$ cat src/rtl/fp32_mul_worker.sv
// fp32_mul_worker: binary32 round-to-nearest-even multiplier behind stb/ack handshakes on A, B and Z.
// Define FP32_MUL_DENORM_EN for full subnormal support; otherwise subnormals flush to signed zero.
module fp32_mul_worker (
    input  logic        clk,
    input  logic        rst,
    input  logic [31:0] input_a,
    input  logic        input_a_stb,
    output logic        input_a_ack,
    input  logic [31:0] input_b,
    input  logic        input_b_stb,
    output logic        input_b_ack,
    output logic [31:0] output_z,
    output logic        output_z_stb,
    input  logic        output_z_ack
);
    localparam logic [2:0] GET_OPS   = 3'd0;
    localparam logic [2:0] UNPACK    = 3'd1;
    localparam logic [2:0] SPECIAL   = 3'd2;
    localparam logic [2:0] MULTIPLY  = 3'd3;
    localparam logic [2:0] NORMALISE = 3'd4;
    localparam logic [2:0] ROUND     = 3'd5;
    localparam logic [2:0] PACK      = 3'd6;
    localparam logic [2:0] PUT_Z     = 3'd7;
    localparam logic [31:0] QNAN     = 32'h7FC0_0000;

    logic [2:0]        state_reg;
    logic              a_ack_reg, b_ack_reg, a_got_reg, b_got_reg;
    logic [31:0]       op_raw_reg [2];
    logic [23:0]       op_m_reg [2];
    logic signed [9:0] op_e_reg [2];
    logic [1:0]        op_zero_reg, op_inf_reg, op_nan_reg;
    logic [47:0]       prod_reg;
    logic signed [9:0] z_e_reg;
    logic [23:0]       z_m_reg;
    logic              guard_reg, round_reg, sticky_reg;
    logic [31:0]       z_reg;
    logic              z_stb_reg;
`ifdef FP32_MUL_DENORM_EN
    logic              unpacked_reg, normed_reg;
`endif

    logic              a_take, b_take, z_s;
    logic [7:0]        op_exp [2];
    logic [22:0]       op_frac [2];
    logic [1:0]        op_exp_max, op_exp_min, op_frac_nz;

    assign a_take = input_a_stb && a_ack_reg;
    assign b_take = input_b_stb && b_ack_reg;
    assign z_s    = op_raw_reg[0][31] ^ op_raw_reg[1][31];

    genvar gi;
    generate
        for (gi = 0; gi < 2; gi++) begin : g_dec
            assign op_exp[gi]     = op_raw_reg[gi][30:23];
            assign op_frac[gi]    = op_raw_reg[gi][22:0];
            assign op_exp_max[gi] = &op_exp[gi];
            assign op_exp_min[gi] = ~|op_exp[gi];
            assign op_frac_nz[gi] = |op_frac[gi];
        end
    endgenerate

    logic        special_hit;
    logic [31:0] special_z;
    always_comb begin
        special_hit = 1'b1;
        special_z   = QNAN;
        if (|op_nan_reg)
            special_z = QNAN;
        else if (|op_inf_reg)
            special_z = (|op_zero_reg) ? QNAN : {z_s, 8'hFF, 23'd0};
        else if (|op_zero_reg)
            special_z = {z_s, 31'd0};
        else
            special_hit = 1'b0;
    end

    // Both mantissas carry the implicit bit, so the product MSB is at bit 47 or 46.
    logic [23:0]       norm_m;
    logic              norm_g, norm_r, norm_s;
    logic signed [9:0] norm_e;
    always_comb begin
        if (prod_reg[47]) begin
            norm_m = prod_reg[47:24];
            norm_g = prod_reg[23];
            norm_r = prod_reg[22];
            norm_s = |prod_reg[21:0];
            norm_e = z_e_reg + 10'sd1;
        end else begin
            norm_m = prod_reg[46:23];
            norm_g = prod_reg[22];
            norm_r = prod_reg[21];
            norm_s = |prod_reg[20:0];
            norm_e = z_e_reg;
        end
    end

    logic        round_up;
    logic [7:0]  z_biased;
    logic [31:0] pack_z;
    assign round_up = guard_reg && (round_reg || sticky_reg || z_m_reg[0]);
    assign z_biased = 8'(z_e_reg + 10'sd127);
    always_comb begin
        if (z_e_reg > 10'sd127)
            pack_z = {z_s, 8'hFF, 23'd0};
`ifdef FP32_MUL_DENORM_EN
        else if (!z_m_reg[23])
            pack_z = {z_s, 8'd0, z_m_reg[22:0]};
`else
        else if (z_e_reg < -10'sd126)
            pack_z = {z_s, 31'd0};
`endif
        else
            pack_z = {z_s, z_biased, z_m_reg[22:0]};
    end

    always_ff @(posedge clk or posedge rst) begin
        if (rst) begin
            state_reg     <= GET_OPS;
            a_ack_reg     <= 1'b0;
            b_ack_reg     <= 1'b0;
            a_got_reg     <= 1'b0;
            b_got_reg     <= 1'b0;
            op_raw_reg[0] <= 32'd0;
            op_raw_reg[1] <= 32'd0;
            op_m_reg[0]   <= 24'd0;
            op_m_reg[1]   <= 24'd0;
            op_e_reg[0]   <= 10'sd0;
            op_e_reg[1]   <= 10'sd0;
            op_zero_reg   <= 2'b00;
            op_inf_reg    <= 2'b00;
            op_nan_reg    <= 2'b00;
            prod_reg      <= 48'd0;
            z_e_reg       <= 10'sd0;
            z_m_reg       <= 24'd0;
            guard_reg     <= 1'b0;
            round_reg     <= 1'b0;
            sticky_reg    <= 1'b0;
            z_reg         <= 32'd0;
            z_stb_reg     <= 1'b0;
`ifdef FP32_MUL_DENORM_EN
            unpacked_reg  <= 1'b0;
            normed_reg    <= 1'b0;
`endif
        end else begin
            case (state_reg)
                GET_OPS: begin
                    if (a_take) begin
                        op_raw_reg[0] <= input_a;
                        a_ack_reg     <= 1'b0;
                        a_got_reg     <= 1'b1;
                    end else if (!a_got_reg) begin
                        a_ack_reg <= 1'b1;
                    end
                    if (b_take) begin
                        op_raw_reg[1] <= input_b;
                        b_ack_reg     <= 1'b0;
                        b_got_reg     <= 1'b1;
                    end else if (!b_got_reg) begin
                        b_ack_reg <= 1'b1;
                    end
                    if ((a_got_reg || a_take) && (b_got_reg || b_take)) begin
                        a_got_reg <= 1'b0;
                        b_got_reg <= 1'b0;
                        state_reg <= UNPACK;
                    end
                end
                UNPACK: begin
`ifdef FP32_MUL_DENORM_EN
                    if (!unpacked_reg) begin
                        for (int i = 0; i < 2; i++) begin
                            op_nan_reg[i]  <= op_exp_max[i] && op_frac_nz[i];
                            op_inf_reg[i]  <= op_exp_max[i] && !op_frac_nz[i];
                            op_zero_reg[i] <= op_exp_min[i] && !op_frac_nz[i];
                            op_e_reg[i]    <= op_exp_min[i] ? -10'sd126
                                                            : $signed({2'b00, op_exp[i]}) - 10'sd127;
                            op_m_reg[i]    <= {!op_exp_min[i], op_frac[i]};
                        end
                        unpacked_reg <= 1'b1;
                    end else if (!op_m_reg[0][23] && !op_zero_reg[0]) begin
                        op_m_reg[0] <= op_m_reg[0] << 1;
                        op_e_reg[0] <= op_e_reg[0] - 10'sd1;
                    end else if (!op_m_reg[1][23] && !op_zero_reg[1]) begin
                        op_m_reg[1] <= op_m_reg[1] << 1;
                        op_e_reg[1] <= op_e_reg[1] - 10'sd1;
                    end else begin
                        unpacked_reg <= 1'b0;
                        state_reg    <= SPECIAL;
                    end
`else
                    // Subnormal inputs (exponent field 0) are treated as zero.
                    for (int i = 0; i < 2; i++) begin
                        op_nan_reg[i]  <= op_exp_max[i] && op_frac_nz[i];
                        op_inf_reg[i]  <= op_exp_max[i] && !op_frac_nz[i];
                        op_zero_reg[i] <= op_exp_min[i];
                        op_e_reg[i]    <= $signed({2'b00, op_exp[i]}) - 10'sd127;
                        op_m_reg[i]    <= {1'b1, op_frac[i]};
                    end
                    state_reg <= SPECIAL;
`endif
                end
                SPECIAL: begin
                    // Special results are registered here and presented one edge later in PUT_Z.
                    if (special_hit) begin
                        z_reg     <= special_z;
                        state_reg <= PUT_Z;
                    end else begin
                        state_reg <= MULTIPLY;
                    end
                end
                MULTIPLY: begin
                    prod_reg  <= 48'(op_m_reg[0]) * 48'(op_m_reg[1]);
                    z_e_reg   <= op_e_reg[0] + op_e_reg[1];
                    state_reg <= NORMALISE;
                end
                NORMALISE: begin
`ifdef FP32_MUL_DENORM_EN
                    if (!normed_reg) begin
                        z_m_reg    <= norm_m;
                        guard_reg  <= norm_g;
                        round_reg  <= norm_r;
                        sticky_reg <= norm_s;
                        z_e_reg    <= norm_e;
                        normed_reg <= 1'b1;
                    end else if (z_e_reg < -10'sd126) begin
                        z_m_reg    <= z_m_reg >> 1;
                        guard_reg  <= z_m_reg[0];
                        round_reg  <= guard_reg;
                        sticky_reg <= sticky_reg | round_reg;
                        z_e_reg    <= z_e_reg + 10'sd1;
                    end else begin
                        normed_reg <= 1'b0;
                        state_reg  <= ROUND;
                    end
`else
                    z_m_reg    <= norm_m;
                    guard_reg  <= norm_g;
                    round_reg  <= norm_r;
                    sticky_reg <= norm_s;
                    z_e_reg    <= norm_e;
                    state_reg  <= ROUND;
`endif
                end
                ROUND: begin
                    if (round_up) begin
                        if (&z_m_reg) begin
                            z_m_reg <= 24'h80_0000;
                            z_e_reg <= z_e_reg + 10'sd1;
                        end else begin
                            z_m_reg <= z_m_reg + 24'd1;
                        end
                    end
                    state_reg <= PACK;
                end
                PACK: begin
                    z_reg     <= pack_z;
                    z_stb_reg <= 1'b1;
                    state_reg <= PUT_Z;
                end
                PUT_Z: begin
                    if (!z_stb_reg) begin
                        z_stb_reg <= 1'b1;
                    end else if (output_z_ack) begin
                        z_stb_reg <= 1'b0;
                        state_reg <= GET_OPS;
                    end
                end
                default: state_reg <= GET_OPS;
            endcase
        end
    end

    assign input_a_ack  = a_ack_reg;
    assign input_b_ack  = b_ack_reg;
    assign output_z     = z_reg;
    assign output_z_stb = z_stb_reg;
endmodule

$ cat config.mk
export PLATFORM = asap7
export DESIGN_NAME = fp32_mul_worker
export DESIGN_NICKNAME = d
export VERILOG_FILES = /design/src/rtl/fp32_mul_worker.sv
export SDC_FILE = /design/constraint.sdc
export NUM_CORES = 2
export LEC_CHECK = 0
export ABC_CLOCK_PERIOD_IN_PS = 910
export BUFFER_PORTS_ARGS = -buffer_cell BUFx2_ASAP7_75t_R
export CORE_MARGIN = 3
export CORE_UTILIZATION = 50
export CORNER = TC
export DETAILED_ROUTE_END_ITERATION = 8
export GPL_TIMING_DRIVEN = 0
export PLACE_DENSITY = 0.71
export SYNTH_ARGS = -nofsm -noshare
export SYNTH_HDL_FRONTEND = slang
export SYNTH_SLANG_ARGS = --single-unit
$ cat constraint.sdc
# times in ps, capacitances in fF
create_clock -name clk -period 910 [get_ports clk]
set_input_delay 91 -clock clk [delete_from_list [all_inputs] [get_ports clk]]
set_output_delay 91 -clock clk [all_outputs]
set_load 1 [all_outputs]
; Yosys cells after proc, flatten, opt, wreduce, memory -nomap -nowiden
; Cells that the tools add are included.
[op_classes]
mux = 38
eq_ne = 16
n_lt_le_gt_ge = 2
reduce_logical = 45
bitwise_logic = 1
addsub = 6
n_mul = 1
[op_table]
columns = operator, n
row1 = 32-bit 2-to-1 mux, 5
row2 = 24-bit 2-to-1 mux, 3
row3 = 32-bit one-hot mux with 2 select lines, 1
row4 = 31-bit 2-to-1 mux, 2
row5 = 24-bit by 24-bit multiplier with 48-bit output, 1
row6 = 24-bit one-hot mux with 2 select lines, 1
row7 = 23-bit OR reduction, 2
row8 = 10-bit 2-to-1 mux, 3
row9 = 10-bit one-hot mux with 3 select lines, 1
row10 = "24-bit by 1-bit adder with 24-bit output, second input constant", 1
row11 = 3-bit one-hot mux with 8 select lines, 1
row12 = 24-bit AND reduction, 1
row13 = 22-bit OR reduction, 1
row14 = 21-bit OR reduction, 1
row15 = "8-bit by 7-bit subtractor with 9-bit output, second input constant", 2
row16 = 1-bit 2-to-1 mux, 16
row17 = 2-bit AND reduction, 8
row18 = 8-bit AND reduction, 2
row19 = 8-bit OR reduction, 2
row20 = "2-bit != test, second input constant", 7
row21 = "3-bit == test, second input constant", 4
row22 = 3-bit 2-to-1 mux, 4
row23 = 10-bit adder, 1
row24 = "10-bit by 2-bit adder with 10-bit output, second input constant", 1
row25 = 17 further kinds, 38
[word_totals]
wordCells = 131
in_bits = 69
reg_bits = 263
output_inout_bits = 35

; Depth between registers and ports, before layout
[depth]
ltp_word = 6
ltp_mapped = 26
mapped_depth_nobuf = 23

; Least setup slack after synthesis
; OpenSTA, ideal clock, no wires.
[synth_timing]
path_type = register to register
from = reg op_m_reg[25] (netlist name)
to = reg prod_reg[42]
required_time_ps = 890.7
setup_time_ps = 19.3
t_arrival_ps = 951.3
setup_slack_ps = -60.6
path_stages_with_launch = 25
n_path_buf = 3
synth_period_minus_slack_ps = 970.6
cell_sequence = DFFASRHQNx1 > BUFx2 > BUFx2 > BUFx2 > NOR2x1 > XNOR2x2 > XNOR2x2 > FAx1 > XNOR2x2 > OR3x1 > INVx1 > FAx1 > INVx1 > FAx1 > INVx1 > FAx1 > XNOR2x2 > OR4x1 > OR3x1 > OA211x2 > AO21x1 > OR4x1 > OA211x2 > XNOR2x2 > AO21x1
[synth_via]
elab_chain_len = 1
[synth_rtl]
columns = element, line_no
row1 = start: declaration, 29  ; logic [23:0] op_m_reg [2];
row2 = start signal: indexed assignment, 196  ; op_m_reg[i] <= {1'b1, op_frac[i]};
row3 = 24-bit by 24-bit multiplier with 48-bit output, 211  ; prod_reg <= 48'(op_m_reg[0]) * 48'(op_m_reg[1]);
row4 = end signal: assignment, 211
row5 = end: declaration, 32  ; logic [47:0] prod_reg;
; No other way between the ends.
; A chain may end at the register's enable or synchronous reset.

; Worst setup path after layout
[layout_timing]
from = reg op_m_reg[2] (netlist name)
to = reg prod_reg[42]
; The elaborated chain is that of the path after synthesis.

==> summary.txt <==
Vias: 32500
GPL Wtd Cong: 0.6455
Area growth syn-to-layout: 12.95%
Top delay family on crit path: adder cells
worst reg2reg path depth: 26
slowest CP cell: FAx1
Final HPWL DP: 9224 um
Antenna Nets Post-Route: 0
Routed WL per cell: 2.418 um
Setup TNS Final: -1119 ps
Vias/cell: 6.991
die width: 36.20 um
CTS clk-pin slew, worst paths: 17 ps
HP Class: in -> async
GR Overflow Total: 0
register bit total from synthesis: 260
Std-Cell Rows: 110
final clock skew: 12.62 ps
RSZ-0062 raised after global routing: yes
CTS Buffer Depth: 3
GRT Util Overall: 0.1025
Slew Viols, Final: 0
die area: 0.001311 mm2
Crit path required time: 976 ps
reg-to-reg critical path startpoint: op_m_reg[2]
CP max FO: 7
synth warn: 1
die height: 36.20 um
setup slack after layout: -77.43 ps
hold_buf cts: 0
origin of the worst setup path: op_m_reg[2]
DRC: 0
post-synthesis sequential area ratio: 0.2161
f_max: 1013 MHz
layout cell share with drive strength beyond 1: 0.2845
first-pass GRT wire length: 17000 um
vias in the first global route: 29840
Mapped Area: 456.2 um2
failing checks: negative setup slack
Final Cycle Share: 1.085
DRT Pass-1 Iters: 4
core area: 894.9 um2
# IOs: 104
Synth Instances: 3840
Synth Flop Type: DFFASRHQNx1
status: finished with violations
hold slack: 12.79 ps
CP peak stage delay: 72 ps
CP Capture Type: register
CP dominant cell by count: FAx1
H-Tree Depth: 1
CP bufs+invs: 9
CP endpoint: prod_reg[42]
CTS sink count: 260
fin nets: 4910
Synth Area per Inst: 0.1188 um2
cts bufs inserted: 16
Worst EP arrival: 1054 ps
worst relative slew slack: 0.4806
FF-to-FF End: prod_reg[42]
Finished Core Util: 0.5758
Worst Setup Start Kind: register
# Max-Cap Violations: 0
Port Buffers: 103
Tmin final: 987.4 ps
Initial Util: 0.5097
# diodes: 0
final wirelength: 11240 um
endpoints failing setup: 26
Slew @ Worst Pin: 166.2 ps
library cells used by synthesis: 41
ys async rst share: 1.000
WS Path Type: reg -> reg
final hold vios: 0
pin count of the biggest net entering global routing: 58
clock latency at the later pin of the worst-skew pair: 91 ps
max reg flops: 48
root buf cell: BUFx8
CTS tree: done
worst reg-to-reg setup slack: -77 ps
DRT iter0 DRCs: 773
CP Depth: 26
-- synth_stat cells (2+ instances only) --
cell type | number | area, um2
OA22x2 | 8 | 1.166
OR2x2 | 116 | 10.15
AND4x1 | 22 | 2.245
NOR2x1 | 588 | 51.44
OAI22x1 | 16 | 2.333
MAJx2 | 54 | 7.086
AO221x1 | 7 | 1.021
AOI22x1 | 10 | 1.458
NAND2x1 | 168 | 14.70
AO32x1 | 13 | 1.516
XNOR2x2 | 141 | 22.61
AND3x1 | 47 | 4.112
NOR3x1 | 5 | 0.8019
OA31x2 | 2 | 0.4374
INVx1 | 927 | 40.55
XOR2x2 | 95 | 15.24
OA222x2 | 2 | 0.3499
AO21x1 | 115 | 10.06
OAI21x1 | 33 | 3.849
BUFx2 | 216 | 15.75
OA21x2 | 170 | 17.35
DFFASRHQNx1 | 260 | 98.56
AOI211x1 | 5 | 0.8748
OA211x2 | 32 | 3.732
AND2x2 | 105 | 9.185
AO22x1 | 9 | 1.181
AO22x2 | 4 | 0.5832
FAx1 | 478 | 97.57
OR5x1 | 8 | 0.9331
OR3x1 | 70 | 6.124
OR4x1 | 28 | 2.858
AOI21x1 | 66 | 7.698
AND5x1 | 12 | 1.400
-- layer usage --
metal | wire, um | part of all wire | GRT usage | up-vias
M7 | 0 | 0 | 0 | -
M6 | 6 | 0.00053 | 0 | 0
M5 | 356 | 0.032 | 0.01726 | 6
M4 | 1981 | 0.18 | 0.05082 | 250
M3 | 5393 | 0.48 | 0.2054 | 2652
M2 | 3502 | 0.31 | 0.2267 | 18400
M1 | - | - | - | 11190
-- repair_timing --
item                       in CTS  in global routing
hold endpoints to repair        0                  0
gates cloned                    0                  2
resized for setup             194                 23
pin swaps                      99                 57
setup buffers                  93                 46
setup endpoints to repair      31                 28
-- layout make-up --
type,count,area [um2]
buffer,215,25.19
clock buffer,22,5.978
clock inverter,6,1.050
fill,4875,379.7
inverter,927,40.61
multi-input combinational,2434,302.0
sequential,260,98.56
tap,276,8.048
tie,260,11.37
timing repair buffer,249,22.50
-- worst register-to-register path: cells and delay by family (launching register included) --
kind            cells  stage delay [ps]
fa+ha+maj           7              398
buf+inv             9              209
flops               1               63
xor+xnor            2               71
simple gates        4              101
compound gates      4              123
-- per-stage QoR --
stage	cell area, um2	worst slack, ps	std cells
floorplan	470.6	-6.302	4099
global placement	486.2	-159.3	4478
detailed placement	488.3	-165.9	4483
CTS	510.0	-52.76	4603
global route	515.3	-94.26	4649
finish	515.3	-77.43	4649
-- worst min path at each step --
stage	depth (start not counted)	startpoint	endpoint	slack [ps]
3_5_place_dp	1	output_z[1]	output_z[1]	58
6_report	2	rst	output_z[24]	13
2_1_floorplan	1	prod_reg[0]	prod_reg[0]	53
3_3_place_gp	1	prod_reg[0]	prod_reg[0]	57
5_1_grt	2	rst	output_z[24]	9
4_1_cts	2	rst	output_z[26]	11
-- cells in the final DEF (no fill, tap or decap), drive strengths merged, types with 66 or more instances in the layout --
master     instances
OA21             170
NAND2            168
XNOR2            141
BUF              486
OR3               70
AOI21             66
OR2              116
FA               478
DFFASRHQN        260
INV              931
AO21             115
AND2             106
XOR2              95
TIEHI            260
NOR2             588
-- kinds of logic (layout without fill, tap and decap cells) --
kind of cell | count (synthesis) | after routing | synth area share
adders and majority gates | 532 | 532 | 0.2294
xor gates and xnor gates | 236 | 236 | 0.08297
buffers and inverters | 1145 | 1419 | 0.1239
and+or+nand+nor | 1171 | 1171 | 0.2285
other | 1 | 260 | 0.00009589
AOI/OAI and AO/OA | 495 | 495 | 0.1190
DFF | 260 | 260 | 0.2161
Power is not shown: default switching activity piles up to over one toggle a cycle in this logic, so the estimate is an artifact.
